`src/rtl/pipeline_hazard_sequencer.sv`:
```
// Hazard and pipeline-control sequencer for the 5-stage MIPS core.
// It handles load-use bubbles, beq/j flushes, data-memory wait freezes, the start gate, a memory-timeout error, and stall/flush counters.
module pipeline_hazard_sequencer #(
  parameter int CNT_W       = 16,
  parameter int MEM_TIMEOUT = 15
) (
  input  logic             clk_i,
  input  logic             rst_i,
  input  logic             start_i,
  input  logic [5:0]       id_op_i,
  input  logic [4:0]       id_rs_i,
  input  logic [4:0]       id_rt_i,
  input  logic             idex_memread_i,
  input  logic [4:0]       idex_rt_i,
  input  logic             branch_eq_i,
  input  logic             exmem_access_i,
  input  logic             dmem_ack_i,
  output logic             dmem_req_o,
  output logic             pc_write_o,
  output logic             ifid_write_o,
  output logic             ifid_flush_o,
  output logic             idex_bubble_o,
  output logic             pipe_hold_o,
  output logic [1:0]       pc_src_o,
  output logic [CNT_W-1:0] stall_cnt_o,
  output logic [CNT_W-1:0] flush_cnt_o,
  output logic             err_o,
  output logic [1:0]       state_o
);

  // Handshake: dmem_req_o is a valid that stays high until the cycle in which
  // dmem_ack_i is sampled high; that ack cycle completes the access, and the pipeline advances in it.

  typedef enum logic [1:0] {
    S_IDLE  = 2'd0,
    S_RUN   = 2'd1,
    S_WAIT  = 2'd2,
    S_ERROR = 2'd3
  } state_t;

  localparam logic [5:0] OP_RTYPE = 6'b000000;
  localparam logic [5:0] OP_J     = 6'b000010;
  localparam logic [5:0] OP_BEQ   = 6'b000100;
  localparam logic [5:0] OP_SW    = 6'b101011;

  localparam int WAIT_W = (MEM_TIMEOUT > 1) ? $clog2(MEM_TIMEOUT) : 1;
  localparam logic [WAIT_W-1:0] WAIT_LAST = WAIT_W'(MEM_TIMEOUT - 1);

  state_t            state, next_state;
  logic [WAIT_W-1:0] wait_cnt;
  logic              wait_clr, wait_inc;
  logic              hold;
  logic              rt_used;
  logic              load_use;
  logic              active;

  assign state_o = state;
  assign active  = (state == S_RUN) || (state == S_WAIT);

  // rt is a source operand only for R-type, beq and sw; for other opcodes it is the destination.
  assign rt_used  = (id_op_i == OP_RTYPE) || (id_op_i == OP_BEQ) || (id_op_i == OP_SW);
  assign load_use = idex_memread_i && (idex_rt_i != 5'd0) &&
                    ((idex_rt_i == id_rs_i) || ((idex_rt_i == id_rt_i) && rt_used));

  always_comb begin
    next_state    = state;
    wait_clr      = 1'b0;
    wait_inc      = 1'b0;
    hold          = 1'b0;
    dmem_req_o    = 1'b0;
    pc_write_o    = 1'b0;
    ifid_write_o  = 1'b0;
    ifid_flush_o  = 1'b0;
    idex_bubble_o = 1'b0;
    pipe_hold_o   = 1'b0;
    pc_src_o      = 2'b00;

    case (state)
      S_IDLE: begin
        idex_bubble_o = 1'b1;
        if (start_i) next_state = S_RUN;
      end
      S_RUN: begin
        dmem_req_o = exmem_access_i;
        hold       = exmem_access_i && !dmem_ack_i;
        if (hold) begin
          next_state = S_WAIT;
          wait_clr   = 1'b1;
        end
      end
      S_WAIT: begin
        dmem_req_o = 1'b1;
        hold       = !dmem_ack_i;
        if (dmem_ack_i) begin
          next_state = S_RUN;
        end else if (wait_cnt == WAIT_LAST) begin
          next_state = S_ERROR;
        end else begin
          wait_inc = 1'b1;
        end
      end
      default: begin
        hold = 1'b1;
      end
    endcase

    // Priority below hold: load-use bubble, then jump/branch redirect, then straight-line fetch.
    if (hold) begin
      pipe_hold_o = 1'b1;
    end else if (active) begin
      pc_write_o   = 1'b1;
      ifid_write_o = 1'b1;
      if (load_use) begin
        pc_write_o    = 1'b0;
        ifid_write_o  = 1'b0;
        idex_bubble_o = 1'b1;
      end else if (id_op_i == OP_J) begin
        pc_src_o     = 2'b10;
        ifid_flush_o = 1'b1;
      end else if ((id_op_i == OP_BEQ) && branch_eq_i) begin
        pc_src_o     = 2'b01;
        ifid_flush_o = 1'b1;
      end
    end
  end

  always_ff @(posedge clk_i or negedge rst_i) begin
    if (!rst_i) begin
      state       <= S_IDLE;
      wait_cnt    <= '0;
      err_o       <= 1'b0;
      stall_cnt_o <= '0;
      flush_cnt_o <= '0;
    end else begin
      state <= next_state;
      if (wait_clr) begin
        wait_cnt <= '0;
      end else if (wait_inc) begin
        wait_cnt <= wait_cnt + 1'b1;
      end
      if (next_state == S_ERROR) err_o <= 1'b1;
      if (active && !pc_write_o && (stall_cnt_o != {CNT_W{1'b1}})) begin
        stall_cnt_o <= stall_cnt_o + 1'b1;
      end
      if (ifid_flush_o && (flush_cnt_o != {CNT_W{1'b1}})) begin
        flush_cnt_o <= flush_cnt_o + 1'b1;
      end
    end
  end

endmodule

```
`config.mk`:
```
export PLATFORM = asap7
export DESIGN_NAME = pipeline_hazard_sequencer
export DESIGN_NICKNAME = d
export VERILOG_FILES = /design/src/rtl/pipeline_hazard_sequencer.sv
export SDC_FILE = /design/constraint.sdc
export NUM_CORES = 1
export LEC_CHECK = 0
export BUFFER_PORTS_ARGS = -buffer_cell BUFx4_ASAP7_75t_R
export CAP_MARGIN = 25
export CORE_MARGIN = 1.5
export CORE_UTILIZATION = 54
export CORNER = BC
export CTS_CLUSTER_SIZE = 12
export DETAILED_ROUTE_END_ITERATION = 16
export HOLD_SLACK_MARGIN = 10.0
export PLACE_DENSITY_LB_ADDON = 0.08
export SYNTH_ARGS = -nofsm -noshare
export SYNTH_HDL_FRONTEND = slang
export SYNTH_SLANG_ARGS = --single-unit
```
`constraint.sdc`:
```
# times in ps, capacitances in fF
create_clock -name clk_i -period 293 [get_ports clk_i]
set_input_delay 58.6 -clock clk_i [delete_from_list [all_inputs] [get_ports clk_i]]
set_output_delay 58.6 -clock clk_i [all_outputs]
set_load 1 [all_outputs]
```
==> impl_results.md, run 1 <==
* Share of layout cells above drive strength 1 at 0.373
* Final Cell Area at approximately 45 µm²
* CP required at 234 ps
* Seq/Total Area, Yosys at 0.428
* Total track usage at 0.0672
* Via density at ~6.0
* Non-Filler Instances at 404
* H-tree levels at 2
* Hold Buf Count CTS at 0
* Final hold slack at 27.5 ps
* Status: finished, final reports clean
* Total of max-cap violations at 0
* Pwr dens at approximately 18000 nW/µm²
* Worst-case clock buffer depth at 2
* CTS Buf Count at 5
* TritonCTS clock tree: done
* F_max at 3520 MHz
* Reg2Reg Launch Point: stall_cnt_o[1]$_DFFE_PN0P_
* Die width at 11.0 µm
* Crit. End Element: primary output
* Final RePlAce weighted congestion at 0.545
* Post-route ant nets at 0
* Hold Violations, Final at 0
* Setup WS post-layout at 8.60 ps
* DP Cell Count at roughly 400
* Critical path type: reg -> out
* First drt pass iteration count at 4
* Synth cell types at 32
* Worst clock skew at ~3.5 ps
* Clock sink total at 39
* Core footprint at 62.2 µm²
* Core Util, Final at 0.727
* DP Area at 44.3 µm²
* Vias in the first global route at 2388
* Die Span Y at 11.0 µm
* P_int at around 540 µW
* Post-Route Setup TNS at 0 ps
* Unrepaired setup endpoints after global routing: no
* Worst slew pin tran at 78.6 ps
* Iter 0 DRT Violations at 119
* Reg2Reg Depth at 6
* Placement Setup Slack at roughly 16 ps
* Port-buffer cells at 70
* Pin count of the biggest net entering global routing at 40
* CTS-repair resized insts at 0
* Nets@finish at 374
* Async S/R FF share, synth at 1.00
* Sw power at 292 µW
* CP startpoint: state_o[1]$_DFF_PN0_
* Worst-path clk slew at approximately 25 ps
* Antenna Cells at 0
* Crit Path Max Fanout at 6
* Syn_area_per_cell at 0.147 µm²
* Worst skew pair latency at 38 ps
* Worst rel slew slack at 0.755
* Synth Instances at 235
* Routed len/inst at 1.58 µm
* Power share of the clock group at 0.149
* I/O Pins at 71
* Crit start category: flop
* Area of the multi-input gates at 16.8 µm²
* Final worst-path cycle share at 0.971
* Logic pwr share at 0.484
* Full die area at 121 µm²
* DP Wirelength at approximately 530 µm
* Leakage Power at 28.8 nW
* Critical path arrival at 226 ps
* Peak VDD IR at 4.14 mV
* Yosys top cell by area: DFFASRHQNx1
* Number of synthesized register bits at 39
* First-pass GRT wire length at 1.09 mm
* Synth-to-Final Area Change at 30.7%
* Top FF cell, synth: DFFASRHQNx1
* HP Class: in -> async
* Share of power burned in registers at 0.367
* Net Sw Frac at 0.352
* Top cells by area, synth: DFFASRHQNx1 (43%), XNOR2x1 (7.1%), INVx1 (5.7%)
* Crit path time final at 284 ps
* Storage cell area at around 15 µm²
* Vias at 2423
* DRT Wirelength at 639 µm
* DR DRC count at 0
* Synth Cell Area at 34.6 µm²
* Commonest cells in the synthesized netlist: INVx1 (45), DFFASRHQNx1 (39), XNOR2x1 (14)
* FP Rows at 29
* Syn. warnings at 1
* Initial core utilization at 0.556
* Most frequent cell after synthesis: INVx1
* Final setup violation count at 0
* Final Max Slew Viols at 0
* Overflow after GRT at 0
* Overall power at 832 µW
* Top cell type's share of synthesized area at 0.428
* Layout fillers at 318
* Clock root cell: BUFx2
cell usage in the layout (no fill, tap or decap), types with 2 or more instances in the layout:
cell type / Yosys / routed
BUFx4: 0 / 70
INVx1: 45 / 45
DFFASRHQNx1: 39 / 39
TIEHIx1: 1 / 39
XNOR2x1: 14 / 14
OR4x1: 13 / 13
OR3x1: 13 / 13
XOR2x2: 11 / 11
AND3x1: 11 / 11
XNOR2x2: 11 / 11
OR5x1: 10 / 10
NAND2x1: 9 / 9
NOR2x1: 8 / 8
OA21x2: 6 / 6
AND3x2: 6 / 6
BUFx2: 3 / 5
OAI21x1: 4 / 4
OR2x2: 4 / 4
AND2x2: 4 / 4
BUFx3: 1 / 4
AND4x1: 3 / 3
AND4x2: 3 / 3
AO21x1: 2 / 2
OA31x2: 2 / 2
AOI21x1: 2 / 2
timing repair:
item                                    4_1_cts  5_1_grt
endpoints found under the hold margin         0        0
endpoints found under the setup margin        0        2
setup buffers                                 0        1
cells by family after synthesis:
family,count (synthesis),share of synthesized area
compound gates,19,0.0666
buf+inv,53,0.0860
flops,39,0.428
simple gates,87,0.245
other cells,1,0.00127
xor+xnor,36,0.173
final timing paths:
kind | slack (ps) | endpoint
worst min-delay path | 28 | flush_cnt_o[9]$_DFFE_PN0P_
max in group asynchronous | 242 | stall_cnt_o[7]$_DFFE_PN0P_
worst max-delay path | 9 | pc_src_o[1]
worst min register to register | 40 | stall_cnt_o[15]$_DFFE_PN0P_
min in group clk_i | 40 | stall_cnt_o[15]$_DFFE_PN0P_
worst max register to register | 36 | stall_cnt_o[3]$_DFFE_PN0P_
power groups by stage:
stage	logic, mW	registers (mW)	clock network, mW
finish	0.403	0.305	0.124
CTS	0.403	0.305	0.126
floorplan	0.297	0.308	0
global placement	0.398	0.310	0
detailed placement	0.402	0.312	0
global route	0.422	0.309	0.133
flip-flops by register name, indices dropped and copies added (netlist names):
register,flops
stall_cnt_o,16
flush_cnt_o,16
wait_cnt,4
state_o,2
err_o,1
cell type report:
cell class	count	area share
clock buffers	7	0.0171
multi-input cells	142	0.371
well taps	58	0.0374
flip-flops and latches	39	0.327
inverters	45	0.0436
repair buffers	74	0.166
tie cells	39	0.0378
per-layer routing:
metal / vias to the layer above / wire length [µm] / GRT usage
M2: 1302 / 228 / 0.141
M5: 0 / 19 / 0.0170
M1: 940 / - / -
M4: 31 / 103 / 0.0506
M7: - / 0 / 0
M6: 0 / 0 / 0
M3: 150 / 287 / 0.123
critical path, cell delays in order (launching register included):
cell and delay (ps):
DFFASRHQNx1 55, INVx1 17, NAND2x1 21, NAND2x1 16, OA21x2 21, AND2x2 20
AND3x1 19, BUFx4 18
Note: power is estimated with default switching activity, not from simulation.
==> inputs of run 2 (changes only) <==
- CELL_PAD_IN_SITES_DETAIL_PLACEMENT: not set -> 0
- CELL_PAD_IN_SITES_GLOBAL_PLACEMENT: not set -> 2
- CORE_UTILIZATION: 54 -> 35
==> run 2 against run 1 <==
Global-route usage down 1.6 points; worst hold slack worse by 0.74 ps; final area up 0.87%; fmax up 0.87%; critical path depth unchanged; count of clock-buffer cells in the layout unchanged; sequential power about the same; clock skew up 0.95 ps; flip-flop and latch count unchanged; routed wire length up 7.5%; via count down 1.5%; critical path type unchanged; largest cell class unchanged.
==> impl_results.md, run 2 (synthesis results as in run 1) <==
* P_int at 531 µW
* Pwr dens at around 18000 nW/µm²
* Peak VDD IR at 6.60 mV
* First-pass GRT wire length at 1.13 mm
* Post-Route Setup TNS at 0 ps
* Total track usage at 0.0512
* DP Wirelength at 543 µm
* M4 global-route usage at 0.0300
* Hold Violations, Final at 0
* H-tree levels at 2
* Leakage Power at 28.8 nW
* CP required at 234 ps
* Worst-case clock buffer depth at 2
* Worst rel slew slack at 0.759
* Critical Path Max Stage Delay at 53 ps
* CP startpoint: state_o[1]$_DFF_PN0_
* Unrepaired setup endpoints after global routing: no
* Antenna Cells at 0
* Power share of the clock group at 0.147
* Worst skew pair latency at 40 ps
* FP Rows at 36
* Full die area at 167 µm²
* Net Sw Frac at 0.360
* Clock sink total at 39
* Total of max-cap violations at 0
* Crit. End Element: primary output
* Nets@finish at 374
* DP Cell Count at 410
* HP Class: in -> async
* Reg2Reg Launch Point: stall_cnt_o[1]$_DFFE_PN0P_
* Die Span Y at 12.9 µm
* Commonest non-fill, non-tap cell in the layout: BUFx4
* Share of layout cells above drive strength 1 at 0.375
* Reg2Reg Depth at 6
* Crit start category: flop
* Core footprint at 96.1 µm²
* Hold Buf Count CTS at 0
* Via density at ~5.7
* Port-buffer cells at 70
* F_max at 3550 MHz
* Placement Setup Slack at 14.8 ps
* DR DRC count at 0
* Crit Path Max Fanout at 6
* Final setup violation count at 0
* GR Layer Usage M3 at 0.0942
* Most common cell on crit path: NAND2x1
* Worst slew pin tran at 77.1 ps
* Overflow after GRT at 0
* Final Max Slew Viols at 0
* TritonCTS clock tree: done
* Worst-path clk slew at between 20 and 30 ps
* First drt pass iteration count at 2
* Die width at 12.9 µm
* Share of power burned in registers at 0.367
* Initial core utilization at 0.360
* Reg2reg end: stall_cnt_o[8]$_DFFE_PN0P_
* Non-Filler Instances at 419
* DRT Wirelength at 687 µm
* Logic pwr share at 0.486
* Overall power at 829 µW
* Clock root cell: BUFx2
* Reg2reg setup slack at 33 ps
* # Post-CTS Setup Buffers at 0
* Vias at 2387
* Post-route ant nets at 0
* Final worst-path cycle share at 0.962
* Slowest-stage cell, CP: DFFASRHQNx1
* Pin count of the biggest net entering global routing at 40
* Routed len/inst at 1.64 µm
* CTS Buf Count at 5
* Synth-to-Final Area Change at 31.8%
* Worst Setup EP: pc_src_o[1]
* Most frequent cells in the layout: BUFx4 (70), INVx1 (45), DFFASRHQNx1 (39), TIEHIx1 (39), XNOR2x1 (14)
* Critical path type: reg -> out
* Status: finished, final reports clean
* Final RePlAce weighted congestion at 0.519
* Top Registers: flush_cnt_o (16), stall_cnt_o (16), wait_cnt (4)
* Worst path cell trace: INVx1 > NAND2x1 > NAND2x1 > OA21x2 > AND2x2 > AND3x1 > BUFx4
* Critical path arrival at 223 ps
* CTS-repair resized insts at 0
* Sw power at 298 µW
* Iter 0 DRT Violations at 48
* Worst clock skew at 4.46 ps
* Vias in the first global route at 2345
* Grt peak-use layer: M2
* M2 usage at 0.107
* Setup WS post-layout at 11.0 ps
* I/O Pins at 71
* Crit path time final at around 280 ps
run 2: cell types whose count changed in the layout (fill, tap and decap cells not counted):
cell | previous run | this run
BUFx2 | 5 | 6
BUFx8 | 1 | 0
INVx4 | 0 | 1
run 2: layer usage:
metal  part of all wire  wire, µm  vias to the layer above
M1                    -         -                      941
M2                 0.38       264                     1290
M3                 0.44       304                      113
M4                 0.11        75                       43
M5                0.061        42                        0
M6                    0         0                        0
M7                    0         0                        -
run 2: power by group through the flow:
stage / sequential [mW] / combinational, mW / clock [mW]
after floorplan: 0.308 / 0.297 / 0
after global placement: 0.311 / 0.404 / 0
after detailed placement: 0.312 / 0.403 / 0
after CTS: 0.305 / 0.405 / 0.125
after global routing: 0.309 / 0.426 / 0.131
final: 0.304 / 0.403 / 0.122
run 2: how the worst min path moves through the flow:
stage                           startpoint                           to  slack [ps]  depth (start not counted)
6_report                             rst_i  stall_cnt_o[15]$_DFFE_PN0P_          27                          1
5_1_grt                              rst_i  stall_cnt_o[15]$_DFFE_PN0P_          25                          1
4_1_cts                              rst_i  stall_cnt_o[15]$_DFFE_PN0P_          27                          1
3_5_place_dp   stall_cnt_o[15]$_DFFE_PN0P_  stall_cnt_o[15]$_DFFE_PN0P_          40                          1
3_3_place_gp   stall_cnt_o[15]$_DFFE_PN0P_  stall_cnt_o[15]$_DFFE_PN0P_          39                          1
2_1_floorplan  stall_cnt_o[15]$_DFFE_PN0P_  stall_cnt_o[15]$_DFFE_PN0P_          38                          1
run 2: final cells by class:
cell class | instances | area [µm²]
flip-flops and latches | 39 | 14.8
repair buffers | 74 | 7.49
tie cells | 39 | 1.71
multi-input cells | 142 | 16.8
clock inverters | 1 | 0.0875
well taps | 72 | 2.10
inverters | 45 | 1.97
fillers | 511 | 50.5
clock buffers | 7 | 0.671
run 2: stage by stage:
| stage | area, µm² | hold slack (ps) | util |
|---|---|---|---|
| 2_1_floorplan | 36.2 | 37.8 | - |
| 3_3_place_gp | 44.7 | 39.5 | 0.466 |
| 3_5_place_dp | 44.7 | 39.6 | 0.466 |
| 4_1_cts | 45.5 | 26.8 | 0.474 |
| 5_1_grt | 45.6 | 24.9 | 0.474 |
| 6_report | 45.6 | 26.8 | 0.474 |
run 2: critical path: cells and delay by family, from the launching register on:
kind                   cells  cell delay [ps]
AOI/OAI and AO/OA          1               21
buffers and inverters      2               35
DFF                        1               53
and+or+nand+nor            4               74
==> inputs of run 3 (changes only) <==
- ABC_AREA: not set -> 1
- CORE_UTILIZATION: 35 -> 37
==> run 3 against run 2 <==
Worst hold slack worse by 3.3 ps; final cell count up 23%; fmax down 0.71%; clock skew down 2.4 ps; area after synthesis up 32%; global-route usage up 0.43 points; die area up 19%; first-iteration DRC count down 27%; sequential power up 3%; critical path depth unchanged; total power up 51%.
==> impl_results.md, run 3 <==
* Critical path type: reg -> out
* Async S/R FF share, synth at 1.00
* Core Util, Final at 0.482
* DP Area at about 57 µm²
* Worst slew pin tran at 87.6 ps
* TritonCTS clock tree: done
* Number of synthesized register bits at 39
* DRT Wirelength at 855 µm
* Pwr dens at 21700 nW/µm²
* Top cells by area, synth: DFFASRHQNx1 (32%), XOR2x2 (11%), NOR2x1 (7.7%)
* GR Layer Usage M3 at 0.106
* Pin count of the biggest net entering global routing at 40
* Share of layout cells above drive strength 1 at 0.389
* Leakage Power at 32.2 nW
* DP Wirelength at ~680 µm
* Worst rel slew slack at 0.726
* First drt pass iteration count at 2
* Hold Violations, Final at 0
* WL M3 at approximately 390 µm
* Die width at 14.1 µm
* Status: finished, final reports clean
* Most frequent cells in the layout: BUFx4 (75), INVx1 (42), NOR2x1 (40)
* Worst-case clock buffer depth at 2
* Total of max-cap violations at 0
* DR WL M4 at 86 µm
* Setup WS post-layout at roughly 9.0 ps
* Port-buffer cells at 70
* Initial core utilization at 0.382
* Crit Path Max Fanout at 6
* Vias at 2966
* M2 usage at 0.121
* Most frequent cell after synthesis: INVx1
* Top cell type's share of synthesized area at 0.324
* Post-Route Setup TNS at 0 ps
* Share of power burned in registers at 0.250
* First-pass GRT wire length at about 1.4 mm
* Commonest cells in the synthesized netlist: INVx1 (42), NOR2x1 (40), DFFASRHQNx1 (39)
* Crit path time final at 284 ps
* Final Cell Area at around 58 µm²
* Worst clock skew at 2.06 ps
* I/O Pins at 71
* Synth Instances at 320
* Syn. warnings at 1
* Total track usage at 0.0555
* Unrepaired setup endpoints after global routing: no
* Yosys top cell by area: DFFASRHQNx1
* Peak VDD IR at 10.7 mV
* Sw power at roughly 550 µW
* Final worst-path cycle share at 0.969
* Syn_area_per_cell at 0.143 µm²
* Via density at 5.76
* Crit start category: flop
* Final hold slack at 23.4 ps
* FP Rows at 40
* Grt peak-use layer: M2
* Core footprint at around 120 µm²
* DP Cell Count at 507
* Final Max Slew Viols at 0
* P_int at between 700 and 800 µW
* Power share of the clock group at 0.118
* Overflow after GRT at 0
* Logic pwr share at 0.632
* Post-route ant nets at 0
* Seq/Total Area, Yosys at 0.324
* Antenna Cells at 0
* Top FF cell, synth: DFFASRHQNx1
* Critical path arrival at about 230 ps
* Worst skew pair latency at around 42 ps
* Crit. End Element: primary output
* Worst-path clk slew at 17 ps
* Synth Cell Area at around 46 µm²
* Final RePlAce weighted congestion at 0.518
* Non-Filler Instances at 515
* Overall power at ~1.3 mW
* Final setup violation count at 0
* Commonest non-fill, non-tap cell in the layout: BUFx4
* Hold Buf Count CTS at 0
* Clock sink total at 39
* Nets@finish at 463
* M4 global-route usage at 0.0315
* Net Sw Frac at 0.440
* # Post-CTS Setup Buffers at 0
* Full die area at 199 µm²
* Clock root cell: BUFx4
* DR DRC count at 0
* Synth-to-Final Area Change at 26.2%
* CTS-repair resized insts at 0
* WL M2 at 356 µm
* HP Class: in -> async
* Placement Setup Slack at between 15 and 20 ps
* Synth cell types at 36
* CP required at 234 ps
* Routed len/inst at 1.66 µm
* Die Span Y at 14.1 µm
* Top Registers: flush_cnt_o (16), stall_cnt_o (16), wait_cnt (4)
* Vias in the first global route at 2964
* H-tree levels at 2
* CTS Buf Count at 5
* F_max at 3520 MHz
* Iter 0 DRT Violations at 35
## run 3: cell types whose count changed after synthesis, sizes merged, moves of 10 or more
cell   previous run  this run
OR4              13         2
NOR3              1        16
NAND3             1        20
AOI21             2        19
OR5              10         0
OR3              13         1
XNOR2            25         2
NOR2              8        42
XOR2             11        31
NAND2             9        50
## run 3: power groups by stage
| stage | clock network (mW) | registers, mW | logic [mW] |
|---|---|---|---|
| finish | 0.147 | 0.313 | 0.791 |
| global route | 0.156 | 0.319 | 0.834 |
| CTS | 0.151 | 0.315 | 0.800 |
| detailed placement | 0 | 0.320 | 0.797 |
| global placement | 0 | 0.319 | 0.797 |
| floorplan | 0 | 0.316 | 0.608 |
## run 3: kinds of logic (layout without fill, tap and decap cells)
| group | after synthesis | in the layout | synth area share |
|---|---|---|---|
| AND/OR/NAND/NOR | 151 | 151 | 0.389 |
| buffers and inverters | 57 | 134 | 0.0738 |
| other | 1 | 39 | 0.000959 |
| XOR/XNOR | 33 | 33 | 0.116 |
| flip-flops | 39 | 39 | 0.324 |
| AO/OA/AOI/OAI | 39 | 39 | 0.0962 |
## run 3: layout make-up
class,instances,area (µm²)
Timing Repair Buffer,79,8.11
Tap cell,80,2.33
Tie cell,39,1.71
Multi-Input combinational cell,223,27.4
Clock buffer,7,0.919
Fill cell,695,62.0
Inverter,48,2.30
Sequential cell,39,14.8
## run 3: metal layers
| metal | vias to the layer above | share of wire |
|---|---|---|
| M6 | 0 | 0 |
| M3 | 121 | 0.45 |
| M4 | 30 | 0.10 |
| M2 | 1629 | 0.42 |
| M1 | 1186 | - |
| M5 | 0 | 0.028 |
| M7 | - | 0 |
## run 3: final timing paths
path | end | slack (ps) | from | cells after the start
max in group asynchronous | stall_cnt_o[3]$_DFFE_PN0P_ | 245 | rst_i | 1
max reg2reg | stall_cnt_o[9]$_DFFE_PN0P_ | 34 | stall_cnt_o[0]$_DFFE_PN0P_ | 10
min reg2reg | err_o$_DFFE_PN0P_ | 47 | err_o$_DFFE_PN0P_ | 2
min in group clk_i | wait_cnt[2]$_DFFE_PN0P_ | 46 | dmem_ack_i | 3
max | ifid_write_o | 9 | state_o[0]$_DFF_PN0_ | 7
min | wait_cnt[1]$_DFFE_PN0P_ | 23 | rst_i | 1
## run 3: worst max-delay path, stage by stage (launching register included)
cell         delay [ps]
DFFASRHQNx1          50
INVx3                10
AND3x4               22
NAND2x2              11
AO22x2               27
NAND2x1              25
INVx1                14
BUFx4                22
